### config.mk
export PLATFORM = asap7
export DESIGN_NAME = weight_winograd_xform
export DESIGN_NICKNAME = d
export VERILOG_FILES = /design/src/rtl/weight_winograd_xform.sv
export SDC_FILE = /design/constraint.sdc
export NUM_CORES = 2
export LEC_CHECK = 0
export BUFFER_PORTS_ARGS = -buffer_cell BUFx2_ASAP7_75t_R
export CAP_MARGIN = 20
export CORE_ASPECT_RATIO = 0.7
export CORE_UTILIZATION = 54
export CORNER = BC
export DETAILED_ROUTE_END_ITERATION = 8
export PLACE_DENSITY = 0.79
export SETUP_SLACK_MARGIN = 10.0
export SLEW_MARGIN = 0
export SYNTH_ARGS = -nofsm -noshare
export SYNTH_HDL_FRONTEND = slang
export SYNTH_SLANG_ARGS = --single-unit
export TNS_END_PERCENT = 1
### constraint.sdc
# times in ps, capacitances in fF
create_clock -name clk -period 1670 [get_ports clk]
set_clock_uncertainty 15 [all_clocks]
set_input_delay 334 -clock clk [delete_from_list [all_inputs] [get_ports clk]]
set_output_delay 334 -clock clk [all_outputs]
set_load 5 [all_outputs]
### src/rtl/weight_winograd_xform.sv
// Winograd F(2x2,3x3) weight transform, scaled by 4: U' = (2G) g (2G)^T.
// Captures one 18-word fetch (kernels A and B) and transforms A then B through
// a row stage (t_q) and a column stage (output slot). Each 4x4 tile is presented
// through a valid/ready slot that can reload on the same edge it is consumed.
module weight_winograd_xform #(
   parameter  int DATA_W = 16,
   localparam int OUT_W  = DATA_W + 4
) (
   input  logic                     clk,
   input  logic                     reset,
   input  logic                     in_valid_i,
   output logic                     in_ready_o,
   input  logic signed [DATA_W-1:0] weight_data_i [18],
   output logic                     out_valid_o,
   input  logic                     out_ready_i,
   output logic signed [OUT_W-1:0]  out_u_o [16],
   output logic                     out_kernel_o,
   output logic                     out_last_o,
   output logic [7:0]               xform_count_o
);

   // Row-stage width: a sum of three weights needs two extra bits.
   localparam int T_W = DATA_W + 2;

   typedef enum logic [2:0] {IDLE, ROW_A, COL_A, ROW_B, COL_B} state_t;

   state_t                  state_q, state_d;
   logic signed [DATA_W-1:0] cap_q [18];
   logic signed [DATA_W-1:0] cap_d [18];
   logic signed [T_W-1:0]    t_q [12];
   logic signed [T_W-1:0]    t_d [12];
   logic signed [OUT_W-1:0]  u_q [16];
   logic signed [OUT_W-1:0]  u_d [16];
   logic                     out_valid_q, out_valid_d;
   logic                     out_kernel_q, out_kernel_d;
   logic                     out_last_q, out_last_d;
   logic [7:0]               count_q, count_d;

   logic                     kernel_b;
   logic                     xfer;
   logic                     slot_free;
   logic signed [T_W-1:0]    row_t [12];
   logic signed [OUT_W-1:0]  col_u [16];

   function automatic logic signed [T_W-1:0] sx_t(input logic signed [DATA_W-1:0] v);
      return {{(T_W-DATA_W){v[DATA_W-1]}}, v};
   endfunction

   function automatic logic signed [OUT_W-1:0] sx_u(input logic signed [T_W-1:0] v);
      return {{(OUT_W-T_W){v[T_W-1]}}, v};
   endfunction

   assign kernel_b  = (state_q == ROW_B);
   assign xfer      = out_valid_q && out_ready_i;
   assign slot_free = !out_valid_q || out_ready_i;

   // Row transform of the selected kernel; t index is 3*row + column.
   for (genvar gi = 0; gi < 3; gi++) begin : g_row
      logic signed [T_W-1:0] g0, g1, g2;
      assign g0 = sx_t(kernel_b ? cap_q[9 + gi] : cap_q[gi]);
      assign g1 = sx_t(kernel_b ? cap_q[12 + gi] : cap_q[3 + gi]);
      assign g2 = sx_t(kernel_b ? cap_q[15 + gi] : cap_q[6 + gi]);
      assign row_t[gi]     = g0 + g0;
      assign row_t[3 + gi] = g0 + g1 + g2;
      assign row_t[6 + gi] = g0 - g1 + g2;
      assign row_t[9 + gi] = g2 + g2;
   end

   // Column transform of the held row result; u index is 4*row + column.
   for (genvar gi = 0; gi < 4; gi++) begin : g_col
      logic signed [OUT_W-1:0] t0, t1, t2;
      assign t0 = sx_u(t_q[3*gi]);
      assign t1 = sx_u(t_q[3*gi + 1]);
      assign t2 = sx_u(t_q[3*gi + 2]);
      assign col_u[4*gi]     = t0 + t0;
      assign col_u[4*gi + 1] = t0 + t1 + t2;
      assign col_u[4*gi + 2] = t0 - t1 + t2;
      assign col_u[4*gi + 3] = t2 + t2;
   end

   // Next-state, capture, pipeline and output-slot logic.
   always_comb begin
      state_d      = state_q;
      cap_d        = cap_q;
      t_d          = t_q;
      u_d          = u_q;
      out_valid_d  = out_valid_q;
      out_kernel_d = out_kernel_q;
      out_last_d   = out_last_q;
      count_d      = count_q;
      in_ready_o   = 1'b0;

      // A consumed tile empties the slot unless a COL state reloads it below.
      if (xfer) begin
         out_valid_d = 1'b0;
         count_d     = count_q + 8'd1;
      end

      case (state_q)
         IDLE: begin
            in_ready_o = 1'b1;
            if (in_valid_i) begin
               cap_d   = weight_data_i;
               state_d = ROW_A;
            end
         end
         ROW_A: begin
            t_d     = row_t;
            state_d = COL_A;
         end
         COL_A: begin
            if (slot_free) begin
               u_d          = col_u;
               out_valid_d  = 1'b1;
               out_kernel_d = 1'b0;
               out_last_d   = 1'b0;
               state_d      = ROW_B;
            end
         end
         ROW_B: begin
            t_d     = row_t;
            state_d = COL_B;
         end
         COL_B: begin
            if (slot_free) begin
               u_d          = col_u;
               out_valid_d  = 1'b1;
               out_kernel_d = 1'b1;
               out_last_d   = 1'b1;
               state_d      = IDLE;
            end
         end
         default: state_d = IDLE;
      endcase
   end

   // State and datapath registers; reset discards any in-flight fetch.
   always_ff @(posedge clk or posedge reset) begin
      if (reset) begin
         state_q      <= IDLE;
         for (int i = 0; i < 18; i++) cap_q[i] <= '0;
         for (int i = 0; i < 12; i++) t_q[i] <= '0;
         for (int i = 0; i < 16; i++) u_q[i] <= '0;
         out_valid_q  <= 1'b0;
         out_kernel_q <= 1'b0;
         out_last_q   <= 1'b0;
         count_q      <= '0;
      end else begin
         state_q      <= state_d;
         cap_q        <= cap_d;
         t_q          <= t_d;
         u_q          <= u_d;
         out_valid_q  <= out_valid_d;
         out_kernel_q <= out_kernel_d;
         out_last_q   <= out_last_d;
         count_q      <= count_d;
      end
   end

   assign out_valid_o   = out_valid_q;
   assign out_u_o       = u_q;
   assign out_kernel_o  = out_kernel_q;
   assign out_last_o    = out_last_q;
   assign xform_count_o = count_q;

endmodule

### asap7_excerpts/config.mk
# Some lines of asap7/config.mk
# The design's config.mk overrides what is set with ?=.
export DONT_USE_CELLS          = *x1p*_ASAP7* *xp*_ASAP7*
export DONT_USE_CELLS          += SDF* ICG*
export IO_PLACER_H             ?= M4
export IO_PLACER_V             ?= M5
export PLACE_DENSITY ?= 0.60
export MIN_ROUTING_LAYER       ?= M2
export MIN_CLK_ROUTING_LAYER   ?= M4
export MAX_ROUTING_LAYER       ?= M7
### asap7_excerpts/tech.lef
# Some lines of asap7/lef/asap7_tech_1x_201209.lef
LAYER M2
  TYPE ROUTING ;
  DIRECTION HORIZONTAL ;
  WIDTH 0.018 ;
  PITCH 0.045 0.036 ;
END M2
LAYER M3
  TYPE ROUTING ;
  DIRECTION VERTICAL ;
  PITCH 0.036 ;
  WIDTH 0.018 ;
END M3
LAYER M4
  TYPE ROUTING ;
  DIRECTION HORIZONTAL ;
  PITCH 0.048 ;
  WIDTH 0.024 ;
END M4
LAYER M5
  TYPE ROUTING ;
  DIRECTION VERTICAL ;
  PITCH 0.048 ;
  WIDTH 0.024 ;
END M5
LAYER M6
  TYPE ROUTING ;
  DIRECTION HORIZONTAL ;
  PITCH 0.064 ;
  WIDTH 0.032 ;
END M6
LAYER M7
  TYPE ROUTING ;
  DIRECTION VERTICAL ;
  PITCH 0.064 ;
  WIDTH 0.032 ;
  TYPE ROUTING ;
  DIRECTION VERTICAL ;
END M7
# Some lines of asap7/lef/asap7sc7p5t_28_R_1x_220121a.lef
SITE asap7sc7p5t
  CLASS CORE ;
  SIZE 0.054 BY 0.270 ;
END asap7sc7p5t
### asap7_excerpts/setRC.tcl
# Some lines of asap7/setRC.tcl
# Resistance in kohm and capacitance in fF, per um of wire. Final timing uses extracted values instead.
set_layer_rc -layer M2 -resistance 4.62311E-02 -capacitance 1.84542E-01
set_layer_rc -layer M3 -resistance 3.63251E-02 -capacitance 1.53955E-01
set_layer_rc -layer M4 -resistance 2.03083E-02 -capacitance 1.89434E-01
set_layer_rc -layer M5 -resistance 1.93005E-02 -capacitance 1.71593E-01
set_layer_rc -layer M6 -resistance 1.18619E-02 -capacitance 1.76146E-01
set_layer_rc -layer M7 -resistance 1.25311E-02 -capacitance 1.47030E-01
set_wire_rc -signal -resistance 3.23151E-02 -capacitance 1.73323E-01
set_wire_rc -clock -resistance 5.13971E-02 -capacitance 1.44549E-01
### asap7_excerpts/cells.lib
/* Excerpt of the cell library that the flow read, with its values unchanged. It holds, for a
   selection of cell families, the type with the most total area after synthesis. Some cells of the
   worst setup path after synthesis are included. Delay tables are given for some arcs of that path,
   cut to the rows and columns near its slews and loads. Where several tables fit an arc's edges,
   the slowest sets its delay; tables that set no delay on this path are left out. The other tables
   are samples, cut to their first index points. All files have the units and conditions of the
   first. Everything else is left out. */
/* asap7/lib/NLDM/asap7sc7p5t_AO_RVT_FF_nldm_211120.lib.gz */
library (asap7sc7p5t_AO_RVT_FF_nldm_211120) {
  delay_model : table_lookup;
  capacitive_load_unit (1,ff);
  leakage_power_unit : "1pW";
  time_unit : "1ps";
  voltage_unit : "1V";
  input_threshold_pct_fall : 50;
  input_threshold_pct_rise : 50;
  nom_temperature : 0;
  nom_voltage : 0.77;
  output_threshold_pct_fall : 50;
  output_threshold_pct_rise : 50;
  slew_lower_threshold_pct_fall : 10;
  slew_lower_threshold_pct_rise : 10;
  slew_upper_threshold_pct_fall : 90;
  slew_upper_threshold_pct_rise : 90;
  operating_conditions (PVT_0P77V_0C) {
    process : 1;
    temperature : 0;
    voltage : 0.77;
  }
  lu_table_template (delay_template_7x7_x1) {
    variable_1 : input_net_transition;
    variable_2 : total_output_net_capacitance;
  }
  cell (AO21x1_ASAP7_75t_R) {
    area : 0.08748;
    leakage_power () {
      value : 82.0151;
    }
    pin (Y) {
      direction : output;
      function : "(A1 * A2) + (B)";
      timing () {
        related_pin : "A2";
        timing_sense : positive_unate;
        timing_type : combinational;
        cell_rise (delay_template_7x7_x1) {
          index_1 ("5, 10");
          index_2 ("0.72, 1.44");
          values ( \
            "12.3905, 14.6609", \
            "13.773, 16.0403" \
          );
        }
      }
    }
    pin (A1) {
      direction : input;
      capacitance : 0.620008;
    }
    pin (A2) {
      direction : input;
      capacitance : 0.634173;
    }
    pin (B) {
      direction : input;
      capacitance : 0.634463;
    }
  }
}
/* asap7/lib/NLDM/asap7sc7p5t_INVBUF_RVT_FF_nldm_220122.lib.gz */
library (asap7sc7p5t_INVBUF_RVT_FF_nldm_211120) {
  lu_table_template (delay_template_7x7_x1) {
    variable_1 : input_net_transition;
    variable_2 : total_output_net_capacitance;
  }
  cell (INVx3_ASAP7_75t_R) {
    area : 0.0729;
    pin (Y) {
      direction : output;
      function : "!A";
      timing () {
        related_pin : "A";
        timing_sense : negative_unate;
        timing_type : combinational;
        cell_fall (delay_template_7x7_x1) {
          index_1 ("10, 20, 40");
          index_2 ("1.44, 2.88, 5.76, 11.52");
          values ( \
            "4.88319, 6.47355, 8.99894, 13.435", \
            "6.05869, 8.23703, 11.5694, 16.7122", \
            "7.5174, 10.3766, 14.8628, 21.7159" \
          );
        }
      }
    }
    pin (A) {
      direction : input;
      capacitance : 1.95945;
    }
  }
}
/* asap7/lib/NLDM/asap7sc7p5t_OA_RVT_FF_nldm_211120.lib.gz */
library (asap7sc7p5t_OA_RVT_FF_nldm_211120) {
  lu_table_template (delay_template_7x7_x1) {
    variable_1 : input_net_transition;
    variable_2 : total_output_net_capacitance;
  }
  power_lut_template (power_template_7x7_x1) {
    variable_1 : input_transition_time;
    variable_2 : total_output_net_capacitance;
  }
  cell (OA211x2_ASAP7_75t_R) {
    area : 0.11664;
    pin (Y) {
      direction : output;
      function : "(A1 * B * C) + (A2 * B * C)";
      timing () {
        related_pin : "B";
        timing_sense : positive_unate;
        timing_type : combinational;
        when : "(A1 * A2 * C)";
        cell_fall (delay_template_7x7_x1) {
          index_1 ("10, 20");
          index_2 ("1.44, 2.88");
          values ( \
            "27.1545, 30.0301", \
            "30.2822, 33.1619" \
          );
        }
      }
    }
    pin (A1) {
      direction : input;
      capacitance : 0.541166;
    }
    pin (A2) {
      direction : input;
      capacitance : 0.570419;
    }
    pin (B) {
      direction : input;
      capacitance : 0.437017;
    }
    pin (C) {
      direction : input;
      capacitance : 0.447261;
    }
  }
  cell (OA21x2_ASAP7_75t_R) {
    area : 0.10206;
    leakage_power () {
      value : 118.393;
    }
    pin (Y) {
      direction : output;
      function : "(A1 * B) + (A2 * B)";
      internal_power () {
        related_pin : "B";
        when : "(!A1 * A2)";
        rise_power (power_template_7x7_x1) {
          index_1 ("5, 10, 20");
          index_2 ("1.44, 2.88, 5.76");
          values ( \
            "0.2211, 0.231332, 0.242734", \
            "0.215092, 0.224645, 0.236653", \
            "0.210249, 0.217085, 0.221296" \
          );
        }
      }
    }
    pin (A1) {
      direction : input;
      capacitance : 0.618357;
    }
    pin (A2) {
      direction : input;
      capacitance : 0.64849;
    }
    pin (B) {
      direction : input;
      capacitance : 0.636321;
    }
  }
}
/* asap7/lib/NLDM/asap7sc7p5t_SIMPLE_RVT_FF_nldm_211120.lib.gz */
library (asap7sc7p5t_SIMPLE_RVT_FF_nldm_250407) {
  lu_table_template (delay_template_7x7) {
    variable_1 : input_net_transition;
    variable_2 : total_output_net_capacitance;
  }
  cell (FAx1_ASAP7_75t_R) {
    area : 0.20412;
    cell_leakage_power : 145.43;
    leakage_power () {
      value : 145.43;
    }
    pin (CON) {
      direction : output;
      function : "(!A * !B) + (!A * !CI) + (!B * !CI)";
    }
    pin (SN) {
      direction : output;
      function : "(A * B * !CI) + (A * !B * CI) + (!A * B * CI) + (!A * !B * !CI)";
    }
    pin (A) {
      direction : input;
      capacitance : 2.04328;
    }
    pin (B) {
      direction : input;
      capacitance : 2.24198;
    }
    pin (CI) {
      direction : input;
      capacitance : 1.65129;
    }
  }
  cell (NAND2x1_ASAP7_75t_R) {
    area : 0.08748;
    cell_leakage_power : 73.0228;
    leakage_power () {
      value : 73.0228;
    }
    pin (Y) {
      direction : output;
      function : "(!A) + (!B)";
    }
    pin (A) {
      direction : input;
      capacitance : 1.07898;
    }
    pin (B) {
      direction : input;
      capacitance : 1.08055;
    }
  }
  cell (OR3x1_ASAP7_75t_R) {
    area : 0.08748;
    pin (Y) {
      direction : output;
      function : "(A) + (B) + (C)";
      timing () {
        related_pin : "C";
        timing_sense : positive_unate;
        timing_type : combinational;
        cell_fall (delay_template_7x7) {
          index_1 ("5, 10, 20");
          index_2 ("0.72, 1.44, 2.88");
          values ( \
            "19.7481, 22.3152, 26.5745", \
            "20.6325, 23.1986, 27.4568", \
            "22.3352, 24.8895, 29.1497" \
          );
        }
      }
    }
    pin (A) {
      direction : input;
      capacitance : 0.653695;
    }
    pin (B) {
      direction : input;
      capacitance : 0.613187;
    }
    pin (C) {
      direction : input;
      capacitance : 0.646268;
    }
  }
}
/* asap7/lib/NLDM/asap7sc7p5t_SEQ_RVT_FF_nldm_220123.lib */
library (asap7sc7p5t_SEQ_RVT_FF_nldm_220123) {
  power_lut_template (passive_power_template_7x1) {
    variable_1 : input_transition_time;
  }
  cell (DFFASRHQNx1_ASAP7_75t_R) {
    area : 0.37908;
    leakage_power () {
      value : 190.671;
    }
    pin (QN) {
      direction : output;
      function : "IQN";
    }
    pin (CLK) {
      direction : input;
      capacitance : 0.503152;
      internal_power () {
        when : "(!D * !RESETN * !SETN * !QN)";
        rise_power (passive_power_template_7x1) {
          index_1 ("5, 10");
          values ( \
            "0.3345, 0.32966" \
          );
        }
      }
    }
    pin (D) {
      direction : input;
      capacitance : 0.623429;
    }
    pin (RESETN) {
      direction : input;
      capacitance : 0.802909;
    }
    pin (SETN) {
      direction : input;
      capacitance : 1.16446;
    }
    ff (IQN,IQNN) {
      clear : "!SETN";
      clocked_on : "CLK";
      next_state : "!D";
      preset : "!RESETN";
    }
  }
}
# After elaboration in Yosys (flattened, before gate mapping)
# Index checks and enable logic that the tools add are counted.
# totals
reg_bits	831
latchBits	0
ram_bits	0
mem_bits_ro	0
inputBits	292
out_inout_bits	332
memories	0
# classes
addsub	43
n_mul	0
n_div	0
order_cmp	0
n_eq_ne	7
shift	0
muxes	20
bitwise_logic	0
n_reduce_logical	11
# op_table
operator	count
adder 16 x 16 -> 17 bit	9
2-to-1 mux 16 bit	9
adder 18 x 18 -> 19 bit	6
adder 17 x 16 -> 18 bit	6
adder 17 x 17 -> 18 bit	6
adder 19 x 18 -> 20 bit	4
adder 18 x 17 -> 19 bit	4
subtractor 16 x 16 -> 17 bit	3
subtractor 18 x 18 -> 19 bit	2
subtractor 17 x 17 -> 18 bit	2
one-hot mux 3 bit (5 select lines)	1
2-to-1 mux 3 bit	3
adder 8 x 1 -> 8 bit (second input constant)	1
equality test 3 x 2 -> 1 bit (second input constant)	2
2-to-1 mux 1 bit	6
!= test 2 bit (second input constant)	3
AND reduction 3 bit	2
AND reduction 2 bit	2
OR reduction 2 bit	2
equality test 3 x 1 -> 1 bit (second input constant)	1
equality test 3 bit (second input constant)	1
zero test 3 bit	1
one-hot mux 1 bit (2 select lines)	1
nonzero test 2 bit	1
3 further kinds	3

# Logic depth before layout (Yosys ltp)
# logic_depth
depth_word	4
depth_mapped	22
mapped_depth_nobuf	19

# Worst setup path before layout
# Ideal clock, no wire load.
# synth_path
path_type	register -> register
start	reg state_q[2]
end	reg t_q (netlist bit g_col[1].t1[15])
setup_time_ps	14.7
arrival_time_ps	558.5
setup_slack_ps	1081.8
stages_incl_launch_ff	22
period_less_slack_ps	588.2
cell_sequence	DFFASRHQNx1 INVx3 OR3x1 BUFx3 BUFx3 BUFx2 BUFx2 BUFx2 AOI21x1 FAx1 INVx1 FAx1 MAJx2 AO21x1 AO21x1 OA211x2 AOI211x1 MAJx2 AO221x1 AO22x1 XNOR2x2 AO21x1
# synth_between
elab_chain_len	4
# synth_lines
item	line	text
start: declaration	27	state_t state_q, state_d;
start signal: assignment	149	state_q <= state_d;
equality test 3 x 2 -> 1 bit	53, 99	
2-to-1 mux 16 bit, on equally long branches	60, 61	
adder 16 x 16 -> 17 bit	64	assign row_t[3 + gi] = g0 + g1 + g2;
adder 17 x 16 -> 18 bit	64	
end signal: assignment	151	t_q <= t_d;
end: declaration	30	logic signed [T_W-1:0] t_q [12];
# Parallel ways exist; a longest one is shown, timed or not.
# A chain may end at the register's enable or synchronous reset.

# Worst setup path in the final report
# layout_path
start	reg state_q[0]
end	reg t_q (netlist bit g_col[1].t1[15])
# layout_lines
item	line	text
equality test 3 x 2 -> 1 bit	53	assign kernel_b = (state_q == ROW_B);
2-to-1 mux 16 bit	62	assign g2 = sx_t(kernel_b ? cap_q[15 + gi] : cap_q[6 + gi]);
named net g_row[1].g2[5]	59	logic signed [T_W-1:0] g0, g1, g2;
adder 17 x 16 -> 18 bit	64	
# The timed path passes the listed nets, and every way through them passes these cells.

# Use of the excerpt's cells after synthesis
# synth_cells_by_type
cell_type	count	total_area_um2
DFFASRHQNx1	783	296.820
OA21x2	634	64.706
AO21x1	566	49.514
FAx1	229	46.743
NAND2x1	428	37.441
OA211x2	55	6.415
OR3x1	48	4.199
INVx3	2	0.146
types not in the excerpt (43)	2617	248.487
all cells	5362	754.471

# Slew, load and delay along the worst setup path after synthesis
# Ideal clock, no wire load.
# synth_launch
path_type	register -> register
launch_clk_at_ps	0.0
# synth_path_arcs
cell_type	arc	edges	input_slew_ps	fanout	load_fF	arc_delay_ps
DFFASRHQNx1	CLK->QN	rise->rise	0.0	3	3.28	46.1
INVx3	A->Y	rise->fall	29.7	3	3.13	9.6
OR3x1	C->Y	fall->fall	11.8	3	1.96	25.0
BUFx3	A->Y	fall->fall	15.2	10	7.53	21.2
BUFx3	A->Y	fall->fall	15.7	10	7.59	21.4
BUFx2	A->Y	fall->fall	15.8	10	5.94	23.1
BUFx2	A->Y	fall->fall	17.8	10	8.05	26.2
BUFx2	A->Y	fall->fall	22.9	10	10.90	31.1
AOI21x1	A2->Y	fall->rise	29.8	2	3.30	19.7
FAx1	CI->SN	rise->fall	27.2	5	4.74	83.3
INVx1	A->Y	fall->rise	70.5	2	3.44	29.3
FAx1	B->CON	rise->fall	36.5	2	2.00	26.3
MAJx2	C->Y	fall->fall	33.4	1	0.63	24.5
AO21x1	B->Y	fall->fall	7.6	2	1.99	19.2
AO21x1	A1->Y	fall->fall	13.6	3	2.13	20.8
OA211x2	B->Y	fall->fall	13.8	1	0.98	27.4
AOI211x1	B->Y	fall->rise	10.1	2	2.09	15.8
MAJx2	C->Y	rise->rise	25.9	2	1.63	21.4
AO221x1	B2->Y	rise->rise	9.8	1	0.44	16.6
AO22x1	B1->Y	rise->rise	8.3	1	1.08	16.9
XNOR2x2	A->Y	rise->rise	11.9	1	0.63	21.0
AO21x1	A2->Y	rise->rise	6.6	1	0.62	12.5
# synth_capture
arrival_time_ps	558.5
required_ps	1640.3
setup_slack_ps	1081.8

==> impl_metrics.tcl <==
set metrics [dict create \
    slew_violations 223 \
    yosys.area.top_type_share_pct 39.3 \
    vias 54666 \
    synth_compound_area_share_pct 21.6 \
    boundaryPins 624 \
    die_area_mm2 0.00155 \
    worst_slew_pin_slew_ps 371 \
    final.min_clock_period_ps 838 \
    fin_tns_setup_ps 0 \
    grt_max_degree 147 \
    ys_ff_latch 783 \
    clockBufferDepth 3 \
    synth.distinct_cells 51 \
    grt_pass1_vias 45554 \
    place_hpwl_um 16700 \
    clock_latency_ps 75 \
    min_path_type "flip-flop to flip-flop" \
    syn_area_um2 754 \
    crit_fanout 70 \
    min_path_cells 1 \
    ctsHoldBuffers 0 \
    relSlewSlack_pct -15.8 \
    diodes 0 \
    port_buffers 607 \
    route.detailed.drc 0 \
    cts_inserted_buffers 40 \
    gp_congestion 0.657 \
    setup_violations 0 \
    hp-start "out_u_o[33]" \
    clkSlewWorstSetupHoldPaths_ps 14 \
    row_count 115 \
    timing.rr.end "g_col[1].t1[15]" \
    routedLengthm2_um 6790 \
    gr-total-overflow 0 \
    rr_worst_depth 16 \
    synthSimpleGateAreaFrac_pct 13.9 \
    wl_um 20900 \
    hold_viol_final 0 \
    cp_data_required_time_ps 1714 \
    via_per_inst 8.03 \
    final_nets 7014 \
    synth_cells 5362 \
    ant_nets 0 \
    synth_area_leaders "DFFASRHQNx1, OA21x2, AO21x1, FAx1, NAND2x1" \
    root_buffer "BUFx16f" \
    m4WireLength_um 4300 \
    cts_tree "done" \
    m3WireLength_um 9110 \
    synth_top_flop_cell "DFFASRHQNx1" \
    clock_sinks 783 \
    syn_avg_cell_area_um2 0.141 \
    area_growth_pct 11.8 \
    fin_crit_sh_pct 50.2 \
    ys_seq_area_share_pct 39.3 \
    avgRoutedWirePerCell_um 3.06 \
    yosysTopAreaCell "DFFASRHQNx1" \
    critPathKind "flip-flop to flip-flop" \
    regToRegStartpoint "state_q[0]" \
    core-area_mm2 0.00138 \
    rsz0062_at_grt "false" \
    drt_iter0_drc 1826 \
    grt_usage_pct 15.6 \
    failed_checks "max-slew violations" \
    min_to "out_u_o[33]" \
    endpoint_kind "flip-flop" \
    yosys.area_share.xor_xnor_pct 8.77 \
    htreeDepth 2 \
    cts_resized 0 \
    synth_comb_area_leader "compound AO/OA/AOI/OAI gates" \
    cts_setup_buffers 0 \
    ys_async_sr_fraction_pct 100 \
    die_w_um 46.7 \
    die_h_um 33.3 \
    status "complete, but fails checks" \
    yosysWarnings 1 \
    ff2ff_setup_slack_ps 832 \
    drv_cap 0 \
    synth_fa_ha_area_share_pct 9.05 \
    firstDrtPassIters 6 \
    grt_first_pass_wirelength_um 29400 \
    fmax_mhz 1190 \
    arrival_ps 882 \
    worstSetupStartpointType "flip-flop" \
    start_util_pct 54.5 \
    drive_above_1_share_pct 39.0 \
]
==> worst max path at each step <==
stage                    start         endpoint  slack, ps
CTS                 state_q[0]  g_col[1].t1[15]        838
global placement    state_q[0]  g_col[1].t1[15]        854
floorplan                reset         cap_q[0]        564
global route        state_q[0]  g_col[1].t1[15]        818
detailed placement  state_q[0]  g_col[1].t1[15]        840
finish              state_q[0]  g_col[1].t1[15]        832
==> flip-flops by register name (all words and copies together) (netlist names) <==
| register | flops |
|---|---|
| cap_q | 288 |
| g_col.t0 | 67 |
| g_col.t1 | 67 |
| g_col.t2 | 67 |
| out_last_o | 1 |
| out_u_o | 281 |
| out_valid_o | 1 |
| state_q | 3 |
| xform_count_o | 8 |
==> kinds of logic (layout without fill, tap and decap cells) <==
family | Yosys count | after routing
simple gates | 1183 | 1183
buf+inv | 1030 | 1394
compound gates | 1559 | 1559
other cells | 2 | 799
flops | 783 | 783
xor+xnor | 412 | 412
fa+ha+maj | 393 | 393
==> cells in the final DEF (no fill, tap or decap), types with 84 or more instances in the layout <==
master and count:
OA21x2 634, INVx1 680, XNOR2x2 223, BUFx2 610, XOR2x2 183, AO21x1 566, DFFASRHQNx1 783, AOI21x1 144
NAND2x1 425, FAx1 229, TIEHIx1 783, MAJx2 164, OR2x2 84, AND2x2 421
==> metrics by stage <==
stage	std cells	util [%]	area [um^2]	hold slack, ps	worst slack [ps]
after global routing	6811	60.9	843	25.9	818
after detailed placement	6737	59.2	820	23.8	840
final	6811	60.9	843	23.6	832
after global placement	6737	59.2	820	23.8	854
after CTS	6809	60.8	843	24.0	838
after floorplan	6159	-	789	21.9	564
==> worst max-delay path: stages, from the launching register on <==
cell and delay [ps]:
DFFASRHQNx1 82, INVx3 68, AND3x2 100, BUFx3 70, AND2x2 30, AOI21x1 14, FAx1 165, OA211x2 75
AO21x1 17, AO21x1 22, OA211x2 29, AOI211x1 17, MAJx2 25, AO221x1 17, AO22x1 18, XNOR2x2 22
AO21x1 13
==> cell type report <==
cell class,instances,area (um^2)
tie,799,34.9
tap,288,8.40
clock inverter,17,2.52
fill,6991,542
multi-input combinational,3547,402
sequential,783,297
inverter,685,30.1
timing repair buffer,637,48.2
clock buffer,55,20.0
==> synthesized netlist by cell type (all sizes together), types with 4 or more instances <==
library cell,number
AOI221,5
OR4,16
OA31,15
OR5,5
AND3,71
OAI22,4
INV,685
MAJ,164
AND4,20
AOI22,6
AO211,9
XOR2,184
OA22,11
AO32,12
NOR2,80
AO22,11
XNOR2,228
FA,229
AND2,423
BUF,345
AO21,567
OR2,84
DFFASRHQN,783
AO31,11
OAI21,33
NAND2,429
OR3,49
OA211,55
AO221,28
AOI211,10
OA21,634
AOI21,144
==> layer usage <==
layer / track usage, % / share of wire [%] / up-vias
M1: - / - / 18154
M2: 38.7 / 33 / 30479
M3: 28.0 / 44 / 5445
M4: 8.47 / 21 / 572
M5: 2.84 / 3.1 / 14
M6: 0.0713 / 0.086 / 2
M7: 0 / 0 / -
Power is left out: the tool's default activity adds up to more than one toggle a clock period on the data nets, which glitch-free logic cannot reach.
